==> config.mk <==
export PLATFORM = asap7
export DESIGN_NAME = writeback_stage_unit
export DESIGN_NICKNAME = d
export VERILOG_FILES = /design/src/rtl/writeback_stage_unit.sv
export SDC_FILE = /design/constraint.sdc
export NUM_CORES = 1
export LEC_CHECK = 0
export BUFFER_PORTS_ARGS = -buffer_cell BUFx2_ASAP7_75t_R
export CORE_AREA = 1.2 1.2 13.2 13.4
export CORNER = TC
export DETAILED_ROUTE_END_ITERATION = 8
export DIE_AREA = 0 0 14.4 14.6
export PLACE_DENSITY_LB_ADDON = 0.2
export SYNTH_ARGS = -nofsm -noshare
export SYNTH_HDL_FRONTEND = slang
export SYNTH_SLANG_ARGS = --single-unit
export TNS_END_PERCENT = 5
==> constraint.sdc <==
# times in ps, capacitances in fF
create_clock -name clk -period 297 [get_ports clk]
set_clock_uncertainty 20 [all_clocks]
set_input_delay 59.4 -clock clk [delete_from_list [all_inputs] [get_ports clk]]
set_output_delay 59.4 -clock clk [all_outputs]
set_load 0.5 [all_outputs]
==> src/rtl/writeback_stage_unit.sv <==
// MEM/WB pipeline register and result selection for the writeback stage.
// Optional build macro: WB_X0_WRITE_GUARD_EN keeps register-file writes to x0 from being issued.
module writeback_stage_unit #(
    parameter int DPW = 32
) (
    input  logic           clk,
    input  logic           rst_n,
    input  logic           regwriteM,
    input  logic           resultsrcM,
    input  logic [DPW-1:0] aluresultM,
    input  logic [DPW-1:0] ReadDataM,
    input  logic [4:0]     RdM,
    output logic           regwriteW,
    output logic           resultsrcW,
    output logic [DPW-1:0] resultW,
    output logic [4:0]     RdW
);

    logic           regwriteR;
    logic           resultsrcR;
    logic [DPW-1:0] aluresultR;
    logic [DPW-1:0] readDataR;
    logic [4:0]     rdR;
    logic           regwriteNextS;
    logic [DPW-1:0] resultS;

    // Write-enable value to be captured on the next edge.
    always_comb begin
        regwriteNextS = 1'b0;
`ifdef WB_X0_WRITE_GUARD_EN
        if (RdM != 5'd0) begin
            regwriteNextS = regwriteM;
        end else begin
            regwriteNextS = 1'b0;
        end
`else
        regwriteNextS = regwriteM;
`endif
    end

    // MEM/WB pipeline register; loads every cycle, no stall or flush.
    always_ff @(posedge clk or negedge rst_n) begin
        if (!rst_n) begin
            regwriteR  <= 1'b0;
            resultsrcR <= 1'b0;
            aluresultR <= {DPW{1'b0}};
            readDataR  <= {DPW{1'b0}};
            rdR        <= 5'd0;
        end else begin
            regwriteR  <= regwriteNextS;
            resultsrcR <= resultsrcM;
            aluresultR <= aluresultM;
            readDataR  <= ReadDataM;
            rdR        <= RdM;
        end
    end

    // Result mux built only from registered values, so M-stage changes never leak through.
    always_comb begin
        resultS = {DPW{1'b0}};
        if (resultsrcR) begin
            resultS = readDataR;
        end else begin
            resultS = aluresultR;
        end
    end

    assign regwriteW  = regwriteR;
    assign resultsrcW = resultsrcR;
    assign RdW        = rdR;
    assign resultW    = resultS;

endmodule

## Word level (Yosys, flattened, before mapping)

Index checks and enable logic that the tools add are counted.

| storage, ports and cells | value |
|---|---|
| register bits | 71 |
| bits of input ports | 73 |
| output and inout bits | 39 |
| logic and storage cells | 6 |

| operators by class | value |
|---|---|
| mux-type cells | 1 |

Operators with widths:

| operator | count |
|---|---|
| two-way mux 32 bit | 1 |

## Depth between registers and ports, before layout

| logic depth | value |
|---|---|
| depth after elaboration | 1 |
| mapped depth | 3 |
| gate-level depth less buffers | 2 |

## Least setup slack after synthesis

No wires, ideal clock.

| timing path | value |
|---|---|
| path type | flip-flop to output port |
| from | register resultsrcR, in the netlist resultsrcW |
| to | output resultW[0] |
| data arrival time | 152.2 ps |
| required time | 217.6 ps |
| setup slack | 65.4 ps |
| cell stages (with the launch flop) | 4 |
| path through | DFFASRHQNx1 BUFx6f AND2x2 AOI21x1 |

| on the way | value |
|---|---|
| word-level cells in the longest chain between the ends | 1 |

RTL lines:

| item | line | text |
|---|---|---|
| start: declaration | 20 | `logic resultsrcR;` |
| start signal: assignment | 51 | `resultsrcR <= resultsrcM;` |
| two-way mux 32 bit | 61 | `if (resultsrcR) begin` |
| end: declaration | 15 | `output logic [DPW-1:0] resultW,` |

No other way between the ends.

## Worst setup path after layout

| timing path | value |
|---|---|
| from | register resultsrcR, in the netlist resultsrcW |
| to | output resultW[19] |

Same word-level chain as after synthesis.

==> results.toml <==
[layout]
final_nets = 555
layout_common_cells = "BUFx2, DFFASRHQNx1, TIEHIx1"
commonest_non_fill_non_tap_cell_in_the_layout = "BUFx2"
final_design_area_no_fill_um2 = 60.62
stdcell_count = 573
seq_area_um2 = 26.91
multiInputGateArea_um2 = 6.707
n_diodes = 0
post_route_cells_drive_above_1_share_pct = 62.89
filler_cell_count = 727
syn2layout_area_growth_pct = 72.82

[timing]
setup_slack_ps = -18.69
report.final.hold_viol_count = 0
slew_headroom_pct = 54.53
final-setup-viol-count = 32
timing.final.crit_share_pct = 106.3
worst_slew_pin_slew_ps = 145.5
grt_setup_unrepaired = "yes"
timing.final.max_slew_violations = 0
clock.fmax_mhz = 3168
layout_min_cycle_time_ps = 315.7

[global_route]
grt_pass1_wl_um = 1182
maximum_number_of_pins_on_one_net_before_global_route_repair = 72
number_of_global_route_vias_before_repair = 2619
grt.total_usage_pct = 4.638
overflow = 0

[power]
max-vdd-ir-drop_uv = 2575
p_leak_nw = 39.43
total_power_per_unit_cell_area_nw_per_um2 = 8618

[route]
detailroute.wirelength.m3_um = 350
detail_route.iter0.violations = 23
drc = 0
route.vias.total = 2620
detail_route.wl_per_cell_um = 1.321
detail_route.first_pass.iterations = 4
dr_wl_m4_um = 75
wl_m2_um = 258
ant_nets = 0
total_wirelength_um = 757
via_per_inst = 4.572

[cts]
htree_num_levels = 3
clk_pin_slew_worst_setup_hold_paths_ps = 21
root_driver = "BUFx4"
maximum_clock_insertion_buffer_count = 2
cts_inserted_buffers = 9
tritoncts = "built"
cts_sinks = 71

[floorplanning]
die-width_um = 14.40
fp-row-count = 44
initial_core_util_pct = 24.74
die-area_um2 = 210.2
die_height_um = 14.60
top_level_ports = 112
core_area_um2 = 141.8

[placed_design]
placed_area_um2 = 47.87
detailed_placer_s_ending_hpwl_um = 513.2
numPortBuffers = 111
gp_congestion = 0.5121
dp.cells = 414

[worst_setup_path]
cpMaxStageDelayCell = "DFFASRHQNx1"
critPathBufInv = 3
worst_path_largest_cell_delay_ps = 67
crit_end_category = "output pin"
critical_path_required_ps = 218
worstPathMaxFanout = 16
crit_arrival_ps = 236
critPathKind = "register to output pin"
path_cells = "BUFx6f, BUFx12f, AND2x2, AOI21x1, BUFx2"
critical_path.top_delay_family = "buffers and inverters"
startpoint_type = "register"

[yosys]
main_combinational_cell_family_by_area_after_synthesis = "compound AO/OA/AOI/OAI gates"
synthesis.area_per_instance_um2 = 0.2354
number_of_warnings_reported_in_the_yosys_synthesis_log = 1
seq_total_area_yosys_pct = 76.72
synth_simple_gate_area_share_pct = 7.980
synth_xor_xnor_area_share_pct = 0
ys_types = 8
post_synth_main_area_contributors = "DFFASRHQNx1, AOI21x1, AND2x2"
synth.largest_area_cell = "DFFASRHQNx1"
synth_compound_area_share_pct = 10.64
postSynthCellCount = 149
yosys.area_share.adder_pct = 0
synth_largest_type_area_fraction_pct = 76.72
synth.ff_latch_count = 71
syn_area_um2 = 35.08

[job]
maxCapViolCount = 0

[min_path]
timing.hold.worst.class = "primary input to register"

[outcome]
failed_checks = "setup timing"
status = "complete, but fails checks"
path summary, 6_finish.rpt:
check | startpoint | end | depth (start not counted)
setup / recovery | resultsrcW | resultW[19] | 5
min in group asynchronous | rst_n | regwriteW | 3
max in group asynchronous | rst_n | aluresultR[25] | 3
hold / removal | ReadDataM[10] | readDataR[10] | 3
through the flow:
stage                     setup WS, ps  util, %   power, W  setup TNS (ps)  hold slack [ps]
after detailed placement         38.70    33.76  0.0003105               0            44.87
after global placement           39.58    33.76  0.0003101               0            44.87
final                           -18.69    42.76  0.0005225          -516.1            9.820
after floorplan                  65.40        -  0.0002767               0            18.24
after global routing            -34.78    42.76  0.0005445           -1014            3.470
after CTS                       -23.60    40.51  0.0005198          -715.2           -25.63
state kept, by name, summed over array words and instances, names as in the netlist:
register / count
resultsrcW: 1
regwriteW: 1
aluresultR: 32
RdW: 5
readDataR: 32
logic make-up (layout without fill, tap and decap cells):
logic type,count (synthesis),count (layout)
DFF,71,71
and+or+nand+nor,32,32
AOI/OAI and AO/OA,32,32
other,1,71
buffers and inverters,13,279
cells in the mapped netlist:
cell / number
TIEHIx1: 1
DFFASRHQNx1: 71
BUFx6f: 3
INVx5: 1
AND2x2: 32
AOI21x1: 32
INVx1: 6
BUFx12f: 3
power breakdown:
part	switching, W	internal [W]
Combinational	0.0000393	0.0000585
Clock	0.0000866	0.0000973
Sequential	0.00000500	0.000236
Total	0.000131	0.000392
area by class of cell:
type                    count  area share, %
clock buffers              14          2.670
tie cells                  71          5.123
flip-flops and latches     71          44.40
well taps                  88          4.233
repair buffers            258          31.84
multi-input cells          64          11.06
inverters                   7         0.6734
routing by layer:
metal	global-route usage, %	up-vias	share of wire [%]
M4	3.035	67	9.9
M5	3.587	0	9.6
M1	-	1061	-
M7	0	-	0
M6	0	0	0
M3	8.322	139	46
M2	8.236	1353	34
repair_timing:
item / 4_1_cts / 5_1_grt
endpoints found under the hold margin: 71 / 27
hold buffers: 102 / 41
endpoints found under the setup margin: 33 / 33
gates resized for setup: 14 / 5
cloned: 1 / 0
setup buffers: 1 / 0
Note: power is estimated with default switching activity, not from simulation.
